## config.mk

```make
export PLATFORM = asap7
export DESIGN_NAME = stream_divider_flat
export DESIGN_NICKNAME = d
export VERILOG_FILES = /design/src/rtl/stream_div_pkg.sv /design/src/rtl/stream_divider_if.sv /design/src/rtl/div_core.sv /design/src/rtl/stream_divider.sv /design/src/flat_wrapper.sv
export SDC_FILE = /design/constraint.sdc
export NUM_CORES = 1
export LEC_CHECK = 0
export BUFFER_PORTS_ARGS = -buffer_cell BUFx2_ASAP7_75t_R
export CORE_MARGIN = 0.75
export CORE_UTILIZATION = 55
export CORNER = TC
export DETAILED_ROUTE_END_ITERATION = 7
export GPL_TIMING_DRIVEN = 0
export PLACE_DENSITY = 0.73
export SYNTH_ARGS = -nofsm -noshare
export SYNTH_HDL_FRONTEND = slang
export SYNTH_SLANG_ARGS = --single-unit
```

## constraint.sdc

```tcl
# times in ps, capacitances in fF
create_clock -name clk_i -period 520 [get_ports clk_i]
set_clock_uncertainty 10 [all_clocks]
set_input_delay 52 -clock clk_i [delete_from_list [all_inputs] [get_ports clk_i]]
set_output_delay 52 -clock clk_i [all_outputs]
set_load 10 [all_outputs]
```

## src/rtl/stream_div_pkg.sv

```systemverilog
// Shared types and helpers for the byte-stream divider and its iterative core.
package stream_div_pkg;

  typedef enum logic [2:0] {
    ST_IDLE,
    ST_LOAD_DIVIDEND,
    ST_LOAD_DIVISOR,
    ST_DIVIDE,
    ST_DONE
  } state_e;

  typedef enum logic [1:0] {
    CORE_IDLE,
    CORE_ITER,
    CORE_FIX
  } core_state_e;

  function automatic int bytes_per_op(input int width);
    return width / 8;
  endfunction

endpackage

```

## src/rtl/stream_divider_if.sv

```systemverilog
// Byte-stream input, operation control and result signals of stream_divider.
interface stream_divider_if #(
  parameter int WIDTH_P = 32,
  parameter int LEN_W_P = 16
);

  logic               valid_i;
  logic [7:0]         data_i;
  logic               ready_o;
  logic               start_i;
  logic [LEN_W_P-1:0] len_i;
  logic               signed_i;
  logic               done_o;
  logic               busy_o;
  logic [WIDTH_P-1:0] result_o;
  logic [WIDTH_P-1:0] remainder_o;
  logic               div_by_zero_o;

  modport slave (
    input  valid_i, data_i, start_i, len_i, signed_i,
    output ready_o, done_o, busy_o, result_o, remainder_o, div_by_zero_o
  );

  modport master (
    output valid_i, data_i, start_i, len_i, signed_i,
    input  ready_o, done_o, busy_o, result_o, remainder_o, div_by_zero_o
  );

endinterface

```

## src/rtl/div_core.sv

```systemverilog
// Restoring shift-subtract divider, one quotient bit per cycle, with signed
// magnitude handling and a defined divide-by-zero result.
module div_core
  import stream_div_pkg::*;
#(
  parameter int WIDTH_P = 32
) (
  input  logic               clk_i,
  input  logic               rst_ni,
  input  logic               start_i,
  input  logic               signed_i,
  input  logic [WIDTH_P-1:0] dividend_i,
  input  logic [WIDTH_P-1:0] divisor_i,
  output logic               done_o,
  output logic [WIDTH_P-1:0] quotient_o,
  output logic [WIDTH_P-1:0] remainder_o,
  output logic               dbz_o
);

  localparam int CNT_W = $clog2(WIDTH_P);

  core_state_e        state_reg, state_next;
  logic [WIDTH_P-1:0] quo_reg, quo_next;
  logic [WIDTH_P-1:0] rem_reg, rem_next;
  logic [WIDTH_P-1:0] div_reg, div_next;
  logic [CNT_W-1:0]   cnt_reg, cnt_next;
  logic               neg_q_reg, neg_q_next;
  logic               neg_r_reg, neg_r_next;
  logic               dbz_reg, dbz_next;
  logic               done_reg, done_next;
  logic [WIDTH_P-1:0] quot_out_reg, quot_out_next;
  logic [WIDTH_P-1:0] rem_out_reg, rem_out_next;

  logic               a_neg, d_neg;
  logic [WIDTH_P-1:0] a_mag, d_mag;
  logic [WIDTH_P:0]   shifted;
  logic               q_bit;

  assign a_neg   = signed_i & dividend_i[WIDTH_P-1];
  assign d_neg   = signed_i & divisor_i[WIDTH_P-1];
  assign a_mag   = a_neg ? -dividend_i : dividend_i;
  assign d_mag   = d_neg ? -divisor_i : divisor_i;
  // The partial remainder stays below the divisor, so the trial value fits WIDTH_P+1 bits.
  assign shifted = {rem_reg, quo_reg[WIDTH_P-1]};
  assign q_bit   = shifted >= {1'b0, div_reg};

  always_comb begin
    state_next    = state_reg;
    quo_next      = quo_reg;
    rem_next      = rem_reg;
    div_next      = div_reg;
    cnt_next      = cnt_reg;
    neg_q_next    = neg_q_reg;
    neg_r_next    = neg_r_reg;
    dbz_next      = dbz_reg;
    done_next     = 1'b0;
    quot_out_next = quot_out_reg;
    rem_out_next  = rem_out_reg;

    case (state_reg)
      CORE_IDLE: begin
        if (start_i) begin
          if (divisor_i == '0) begin
            // Skip iteration; the fixup cycle publishes all-ones / dividend unchanged.
            quo_next   = '1;
            rem_next   = dividend_i;
            neg_q_next = 1'b0;
            neg_r_next = 1'b0;
            dbz_next   = 1'b1;
            state_next = CORE_FIX;
          end else begin
            quo_next   = a_mag;
            rem_next   = '0;
            div_next   = d_mag;
            cnt_next   = '0;
            neg_q_next = a_neg ^ d_neg;
            neg_r_next = a_neg;
            dbz_next   = 1'b0;
            state_next = CORE_ITER;
          end
        end
      end
      CORE_ITER: begin
        rem_next = q_bit ? (shifted[WIDTH_P-1:0] - div_reg) : shifted[WIDTH_P-1:0];
        quo_next = {quo_reg[WIDTH_P-2:0], q_bit};
        cnt_next = cnt_reg + 1'b1;
        if (cnt_reg == CNT_W'(WIDTH_P - 1)) begin
          state_next = CORE_FIX;
        end
      end
      CORE_FIX: begin
        quot_out_next = neg_q_reg ? -quo_reg : quo_reg;
        rem_out_next  = neg_r_reg ? -rem_reg : rem_reg;
        done_next     = 1'b1;
        state_next    = CORE_IDLE;
      end
      default: state_next = CORE_IDLE;
    endcase
  end

  always_ff @(posedge clk_i or negedge rst_ni) begin
    if (!rst_ni) begin
      state_reg    <= CORE_IDLE;
      quo_reg      <= '0;
      rem_reg      <= '0;
      div_reg      <= '0;
      cnt_reg      <= '0;
      neg_q_reg    <= 1'b0;
      neg_r_reg    <= 1'b0;
      dbz_reg      <= 1'b0;
      done_reg     <= 1'b0;
      quot_out_reg <= '0;
      rem_out_reg  <= '0;
    end else begin
      state_reg    <= state_next;
      quo_reg      <= quo_next;
      rem_reg      <= rem_next;
      div_reg      <= div_next;
      cnt_reg      <= cnt_next;
      neg_q_reg    <= neg_q_next;
      neg_r_reg    <= neg_r_next;
      dbz_reg      <= dbz_next;
      done_reg     <= done_next;
      quot_out_reg <= quot_out_next;
      rem_out_reg  <= rem_out_next;
    end
  end

  assign done_o      = done_reg;
  assign quotient_o  = quot_out_reg;
  assign remainder_o = rem_out_reg;
  assign dbz_o       = dbz_reg;

endmodule

```

## src/rtl/stream_divider.sv

```systemverilog
// Collects a dividend and a chain of divisors as big-endian byte streams and
// divides them in sequence through div_core, holding the final result.
module stream_divider
  import stream_div_pkg::*;
#(
  parameter int WIDTH_P = 32,
  parameter int LEN_W_P = 16
) (
  input  logic            clk_i,
  input  logic            rst_ni,
  stream_divider_if.slave bus
);

  localparam int NB   = bytes_per_op(WIDTH_P);
  localparam int BC_W = $clog2(NB + 1);

  state_e             state_reg, state_next;
  logic [BC_W-1:0]    byte_cnt_reg, byte_cnt_next;
  logic [LEN_W_P-1:0] chain_cnt_reg, chain_cnt_next;
  logic [WIDTH_P-1:0] acc_reg, acc_next;
  logic [WIDTH_P-1:0] dividend_reg, dividend_next;
  logic [WIDTH_P-1:0] result_reg, result_next;
  logic [WIDTH_P-1:0] remainder_reg, remainder_next;
  logic               signed_reg, signed_next;
  logic               dbz_reg, dbz_next;
  logic               core_start_reg, core_start_next;

  logic               ready;
  logic               accept;
  logic               last_byte;
  logic [WIDTH_P-1:0] acc_shift;
  logic               core_done;
  logic               core_dbz;
  logic [WIDTH_P-1:0] core_quotient;
  logic [WIDTH_P-1:0] core_remainder;

  assign ready     = (state_reg == ST_LOAD_DIVIDEND) || (state_reg == ST_LOAD_DIVISOR);
  assign accept    = bus.valid_i && ready;
  assign acc_shift = (acc_reg << 8) | WIDTH_P'(bus.data_i);
  assign last_byte = byte_cnt_reg == BC_W'(NB - 1);

  // The divisor is read straight from the accumulator; no bytes are accepted while dividing.
  div_core #(
    .WIDTH_P (WIDTH_P)
  ) u_core (
    .clk_i       (clk_i),
    .rst_ni      (rst_ni),
    .start_i     (core_start_reg),
    .signed_i    (signed_reg),
    .dividend_i  (dividend_reg),
    .divisor_i   (acc_reg),
    .done_o      (core_done),
    .quotient_o  (core_quotient),
    .remainder_o (core_remainder),
    .dbz_o       (core_dbz)
  );

  always_comb begin
    state_next      = state_reg;
    byte_cnt_next   = byte_cnt_reg;
    chain_cnt_next  = chain_cnt_reg;
    acc_next        = acc_reg;
    dividend_next   = dividend_reg;
    result_next     = result_reg;
    remainder_next  = remainder_reg;
    signed_next     = signed_reg;
    dbz_next        = dbz_reg;
    core_start_next = 1'b0;

    case (state_reg)
      ST_IDLE: begin
        if (bus.start_i) begin
          signed_next    = bus.signed_i;
          chain_cnt_next = (bus.len_i == '0) ? LEN_W_P'(1) : bus.len_i;
          result_next    = '0;
          remainder_next = '0;
          dbz_next       = 1'b0;
          byte_cnt_next  = '0;
          acc_next       = '0;
          state_next     = ST_LOAD_DIVIDEND;
        end
      end
      ST_LOAD_DIVIDEND: begin
        if (accept) begin
          acc_next = acc_shift;
          if (last_byte) begin
            byte_cnt_next = '0;
            dividend_next = acc_shift;
            state_next    = ST_LOAD_DIVISOR;
          end else begin
            byte_cnt_next = byte_cnt_reg + 1'b1;
          end
        end
      end
      ST_LOAD_DIVISOR: begin
        if (accept) begin
          acc_next = acc_shift;
          if (last_byte) begin
            byte_cnt_next   = '0;
            core_start_next = 1'b1;
            state_next      = ST_DIVIDE;
          end else begin
            byte_cnt_next = byte_cnt_reg + 1'b1;
          end
        end
      end
      ST_DIVIDE: begin
        if (core_done) begin
          dividend_next  = core_quotient;
          chain_cnt_next = chain_cnt_reg - 1'b1;
          dbz_next       = dbz_reg | core_dbz;
          if (chain_cnt_reg == LEN_W_P'(1)) begin
            result_next    = core_quotient;
            remainder_next = core_remainder;
            state_next     = ST_DONE;
          end else begin
            state_next = ST_LOAD_DIVISOR;
          end
        end
      end
      ST_DONE: state_next = ST_IDLE;
      default: state_next = ST_IDLE;
    endcase
  end

  always_ff @(posedge clk_i or negedge rst_ni) begin
    if (!rst_ni) begin
      state_reg      <= ST_IDLE;
      byte_cnt_reg   <= '0;
      chain_cnt_reg  <= '0;
      acc_reg        <= '0;
      dividend_reg   <= '0;
      result_reg     <= '0;
      remainder_reg  <= '0;
      signed_reg     <= 1'b0;
      dbz_reg        <= 1'b0;
      core_start_reg <= 1'b0;
    end else begin
      state_reg      <= state_next;
      byte_cnt_reg   <= byte_cnt_next;
      chain_cnt_reg  <= chain_cnt_next;
      acc_reg        <= acc_next;
      dividend_reg   <= dividend_next;
      result_reg     <= result_next;
      remainder_reg  <= remainder_next;
      signed_reg     <= signed_next;
      dbz_reg        <= dbz_next;
      core_start_reg <= core_start_next;
    end
  end

  assign bus.ready_o       = ready;
  assign bus.busy_o        = state_reg != ST_IDLE;
  assign bus.done_o        = state_reg == ST_DONE;
  assign bus.result_o      = result_reg;
  assign bus.remainder_o   = remainder_reg;
  assign bus.div_by_zero_o = dbz_reg;

endmodule

```

## src/flat_wrapper.sv

```systemverilog
// flat-port wrapper written by rule: the top's interface ports become plain ports
module stream_divider_flat import stream_div_pkg::*;
#(
  parameter int WIDTH_P = 32,
  parameter int LEN_W_P = 16
)
  (clk_i, rst_ni, bus_valid_i, bus_data_i, bus_start_i, bus_len_i, bus_signed_i, bus_ready_o, bus_done_o, bus_busy_o, bus_result_o, bus_remainder_o, bus_div_by_zero_o);
  stream_divider_if #(.WIDTH_P(WIDTH_P), .LEN_W_P(LEN_W_P)) bus_i ();
  input  logic clk_i;
  input  logic rst_ni;
  input wire logic [$bits(bus_i.valid_i)-1:0] bus_valid_i;
  input wire logic [$bits(bus_i.data_i)-1:0] bus_data_i;
  input wire logic [$bits(bus_i.start_i)-1:0] bus_start_i;
  input wire logic [$bits(bus_i.len_i)-1:0] bus_len_i;
  input wire logic [$bits(bus_i.signed_i)-1:0] bus_signed_i;
  output wire logic [$bits(bus_i.ready_o)-1:0] bus_ready_o;
  output wire logic [$bits(bus_i.done_o)-1:0] bus_done_o;
  output wire logic [$bits(bus_i.busy_o)-1:0] bus_busy_o;
  output wire logic [$bits(bus_i.result_o)-1:0] bus_result_o;
  output wire logic [$bits(bus_i.remainder_o)-1:0] bus_remainder_o;
  output wire logic [$bits(bus_i.div_by_zero_o)-1:0] bus_div_by_zero_o;
  assign bus_i.valid_i = bus_valid_i;
  assign bus_i.data_i = bus_data_i;
  assign bus_i.start_i = bus_start_i;
  assign bus_i.len_i = bus_len_i;
  assign bus_i.signed_i = bus_signed_i;
  assign bus_ready_o = bus_i.ready_o;
  assign bus_done_o = bus_i.done_o;
  assign bus_busy_o = bus_i.busy_o;
  assign bus_result_o = bus_i.result_o;
  assign bus_remainder_o = bus_i.remainder_o;
  assign bus_div_by_zero_o = bus_i.div_by_zero_o;
  stream_divider #(.WIDTH_P(WIDTH_P), .LEN_W_P(LEN_W_P)) u_core (.clk_i(clk_i), .rst_ni(rst_ni), .bus(bus_i));
endmodule
```

=== Word level (Yosys, flattened, before mapping) ===
Index checks and enable logic that the tools add are counted.

* $add $sub $neg: 8
* $lt $le $gt $ge: 1
* Equality and inequality tests: 20
* Muxes and demuxes: 57
* Bitwise logic cells: 6
* Reduce and logical (&&, ||, !) cells: 23

{| class="wikitable"
|+ Operator list
! operator !! count
|-
| 32-bit 2-to-1 mux || 18
|-
| 32-bit one-hot mux with 2 select lines || 6
|-
| 32-bit negation || 4
|-
| 16-bit 2-to-1 mux || 3
|-
| 33-bit by 32-bit greater-or-equal comparator with 1-bit output || 1
|-
| 32-bit zero test || 1
|-
| 32-bit by 8-bit bitwise OR with 32-bit output || 1
|-
| 16-bit one-hot mux with 2 select lines || 1
|-
| 32-bit subtractor || 1
|-
| 3-bit 2-to-1 mux || 10
|-
| 16-bit by 1-bit equality test with 1-bit output, second input constant || 1
|-
| 16-bit zero test || 1
|-
| 16-bit by 1-bit subtractor with 16-bit output, second input constant || 1
|-
| 2-bit by 1-bit inequality test with 1-bit output, second input constant || 6
|-
| 3-bit one-hot mux with 4 select lines || 1
|-
| 3-bit AND reduction || 4
|-
| 5-bit 2-to-1 mux || 2
|-
| 2-bit inequality test, second input constant || 5
|-
| 5-bit one-hot mux with 2 select lines || 1
|-
| 3-bit by 2-bit equality test with 1-bit output, second input constant || 3
|-
| 1-bit 2-to-1 mux || 9
|-
| 2-bit AND reduction || 4
|-
| 4-bit AND reduction || 2
|-
| 2-bit nonzero test || 4
|-
| 22 further kinds || 25
|}

* Register bits: 324
* Input bits: 29
* Output and inout bits: 68
* Logic and storage cells: 136

=== Longest topological paths before layout ===
* Depth after elaboration: 5
* Depth in mapped cells: 13
* Depth with buffers taken out: 13

=== Modules after synthesis ===
From an unflattened synthesis, not the netlist that was laid out.

* Cell total of the unflattened synthesis: 2488
* Area total of the unflattened synthesis: 342.105 µm²

{| class="wikitable"
|+ Modules (own cells, without submodules)
! module !! instances !! cells an instance !! area each (µm²) !! seq. area each (µm²)
|-
| div_core || 1 || 1508 || 202.035 || 64.823
|-
| stream_divider || 1 || 980 || 140.070 || 57.999
|}

=== Worst setup path after synthesis ===
No wires, ideal clock.

* Kind: reg2reg
* From: reg u_core.u_core.quo_reg[3]
* To: reg u_core.u_core.quot_out_reg[31] (netlist: u_core.u_core.quotient_o[31])
* Library setup time: 18.8 ps
* Data arrival time: 446.0 ps
* Required time: 491.2 ps
* Path slack: 45.2 ps
* Cell stages (with the launch flop): 12
* Path buffers: 1
* Clock period less this slack: 474.8 ps
* Cells stage by stage: DFFASRHQNx1 AND5x2 AND4x2 AND3x2 AND4x2 AND3x1 BUFx6f AND5x2 AND3x2 AO21x2 XNOR2x1 AO21x2

* Longest elaborated chain between the ends: 2

{| class="wikitable"
|+ RTL lines
! item !! line !! text
|-
| from (decl) || div_core.sv:23 || <nowiki>logic [WIDTH_P-1:0] quo_reg, quo_next;</nowiki>
|-
| from (signal assigned) || div_core.sv:116 || <nowiki>quo_reg <= quo_next;</nowiki>
|-
| 32-bit negation || div_core.sv:92 || <nowiki>quot_out_next = neg_q_reg ? -quo_reg : quo_reg;</nowiki>
|-
| 32-bit 2-to-1 mux || div_core.sv:92 ||
|-
| to (signal assigned) || div_core.sv:124 || <nowiki>quot_out_reg <= quot_out_next;</nowiki>
|-
| to (decl) || div_core.sv:31 || <nowiki>logic [WIDTH_P-1:0] quot_out_reg, quot_out_next;</nowiki>
|}

Every way passes these cells.
A chain may end at the register's enable or synchronous reset.

=== Worst setup path in the final report ===
* From: reg u_core.u_core.quo_reg[0]
* To: reg u_core.u_core.quot_out_reg[31] (netlist: u_core.u_core.quotient_o[31])

The elaborated chain is that of the path after synthesis.

==> flow_summary.yaml <==
synthesis:
  ys_seq_elements: 324
  ys_top_cells_by_area: "DFFASRHQNx1, AO21x1, XNOR2x2"
  ys_warn_count: 1
  ys_seq_area_share_pct: 40.6
  synth_area_um2: 302
  syn_avg_cell_area_um2: 0.142
  synth_cell_types: 44
  synthArstFlopShare_pct: 100
  synth_cells: 2131
  yosysTopAreaCellShare_pct: 40.6
  ys.flop_type: "DFFASRHQNx1"
  yosys.area.top_type: "DFFASRHQNx1"
cells_and_area:
  post-route-util_pct: 63.0
  drive_above_1_share_pct: 32.6
  diodes: 0
  nets: 2669
  synthToLayoutAreaGrowth_pct: 13.4
  finalNonFillerCells: 2822
  mostFrequentLayoutCells: "DFFASRHQNx1, TIEHIx1, BUFx2"
  postLayoutCellArea_um2: 343
cts:
  cts_htree_levels: 1
  clockBufferDepth: 3
  clk_pin_slew_ps: 17
  cts-root-buf: "BUFx8"
  cts.sinks: 324
  cts-buffers-inserted: 19
  cts_tree: "built"
  clk_latency_ps: 95
place:
  placed_cell_area_um2: 330
  dp_cells: 2726
  gp_congestion: 0.626
  port_buffers: 96
  dp_hpwl_um: 5890
floorplanning:
  fp.coreArea_um2: 544
  dieArea_um2: 622
  fp.dieW_um: 24.9
  rows: 86
  start_util_pct: 55.5
  die-height_um: 24.9
  ios: 97
sta:
  finalHoldViolations: 0
  period_minus_slack_ps: 511
  worst_slew_pin_slew_ps: 206
  period_share_pct: 98.2
  relSlewSlack_pct: 35.7
  final-setup-viol-count: 0
  tns_ps: 0
  fmax_ghz: 1.96
  drv_slew: 0
  rsz0062_at_grt: "no"
routing:
  dr.pass1.iters: 4
  drt_iter0_drc: 610
  drc_errors: 0
  post_drt_wl_per_cell_um: 2.67
  vias: 22600
  viasPerCell: 8.02
  ant_nets: 0
  routed_wl_um: 7530
global_routing:
  grt-ovfl-total: 0
  first_global_vias: 19500
  track_usage_pct: 14.4
  grt_pass1_wl_um: 11200
  grt_start_max_net_pins: 93
critical_path:
  cp_max_fo: 9
  r2r_start: "u_core.u_core.quo_reg[0]"
  crit_type: "reg -> reg"
  critical_path.startpoint: "u_core.u_core.quo_reg[0]"
  r2r_end: "u_core.u_core.quotient_o[31]"
  cp-start-kind: "register"
  r2r_setup_slack_ps: 9
  critPathRequiredTime_ps: 583
  cp.arrival_ps: 574
  crit_path_end: "u_core.u_core.quotient_o[31]"
  crit_path_end_kind: "register"
  r2r_cells: 11
power:
  ir_worst_vdd_uv: 2000
  leakagePower_nw: 342
  finalPower_w: 0.00108
  power_density_nw_per_um2: 3160
job:
  drv_cap: 0
min_path:
  hold_class: "in -> async"
outcome:
  status: "finished, final reports clean"
==> worst min path at each step <==
stage / from / endpoint / slack, ps / cells after the start
2_1_floorplan: rst_ni / u_core.acc_reg[0] / 21 / 0
3_3_place_gp: u_core.bus.result_o[22] / u_core.bus.result_o[22] / 47 / 1
3_5_place_dp: u_core.u_core.remainder_o[22] / u_core.bus.remainder_o[22] / 47 / 1
4_1_cts: bus_len_i[2] / u_core.chain_cnt_reg[2] / 0.1 / 5
5_1_grt: bus_len_i[12] / u_core.chain_cnt_reg[12] / 0.3 / 4
6_report: rst_ni / u_core.u_core.cnt_reg[0] / 3 / 4
==> synthesized netlist by cell type (15+ instances only) <==
master and count:
XOR2x2 58, BUFx2 143, DFFASRHQNx1 324, AOI21x1 46
AND2x2 133, AO21x1 268, AOI22x1 17, OAI22x1 69
XNOR2x2 104, AND3x1 103, AO32x1 15, OAI21x1 108
OA21x2 119, OA211x2 39, OR2x2 18, OR3x1 75
NAND2x1 80, INVx1 189, AND4x1 32, NOR2x1 76
==> final cells by class <==
cell class,count,area [µm²]
flip-flops and latches,324,123
clock inverters,6,0.860
well taps,172,5.02
fillers,2826,201
repair buffers,164,13.7
inverters,189,8.27
plain buffers,154,11.6
tie cells,324,14.2
clock buffers,26,6.74
multi-input cells,1463,160
==> worst max-delay path: stages (launching register included) <==
cell and delay [ps]:
DFFASRHQNx1 80, AND5x2 48, AND4x2 44, AND3x2 37, AND4x2 47, AND3x1 33, BUFx6f 23, AND5x2 53
AND3x2 37, AO21x2 27, XNOR2x1 23, AO21x2 24
==> logic make-up (layout without fill, tap and decap cells) <==
group | Yosys count | in the layout | share of synthesized area (%)
and+or+nand+nor | 554 | 554 | 16.8
other | 1 | 324 | 0.0145
DFF | 324 | 324 | 40.6
buffers and inverters | 343 | 539 | 6.55
xor gates and xnor gates | 164 | 164 | 8.71
AOI/OAI and AO/OA | 735 | 735 | 26.8
adders and majority gates | 10 | 10 | 0.458
==> report_power, final <==
group	leakage, nW	internal, W	switching, W	total [W]
registers	54.6	0.000495	0	0.000495
logic	276	0.0000118	0.0000357	0.0000478
clock network	11.2	0.000277	0.000264	0.000541
total	342	0.000783	0.000300	0.00108
==> per-stage QoR <==
stage | worst slack (ps) | hold slack, ps
global placement | -143 | 46.9
finish | 9.43 | 3.44
global route | 1.38 | 0.282
floorplan | 45.2 | 20.8
detailed placement | 5.26 | 46.8
CTS | 2.01 | 0.112
==> what timing repair did <==
item | CTS | global route
setup buffers | 1 | 15
hold buffers | 46 | 2
hold endpoints to repair | 102 | 2
gates resized for setup | 0 | 8
setup endpoints to repair | 2 | 38
==> routing by layer <==
metal / vias to the layer above / wire length [µm] / share of wire [%] / global-route usage (%)
M1: 8058 / - / - / -
M4: 172 / 998 / 13 / 3.64
M5: 2 / 183 / 2.4 / 2.32
M7: - / 0 / 0 / 0
M2: 12700 / 2630 / 35 / 35.0
M3: 1734 / 3720 / 49 / 29.6
M6: 0 / 0 / 0 / 0
(Power assumes the default switching activity.)
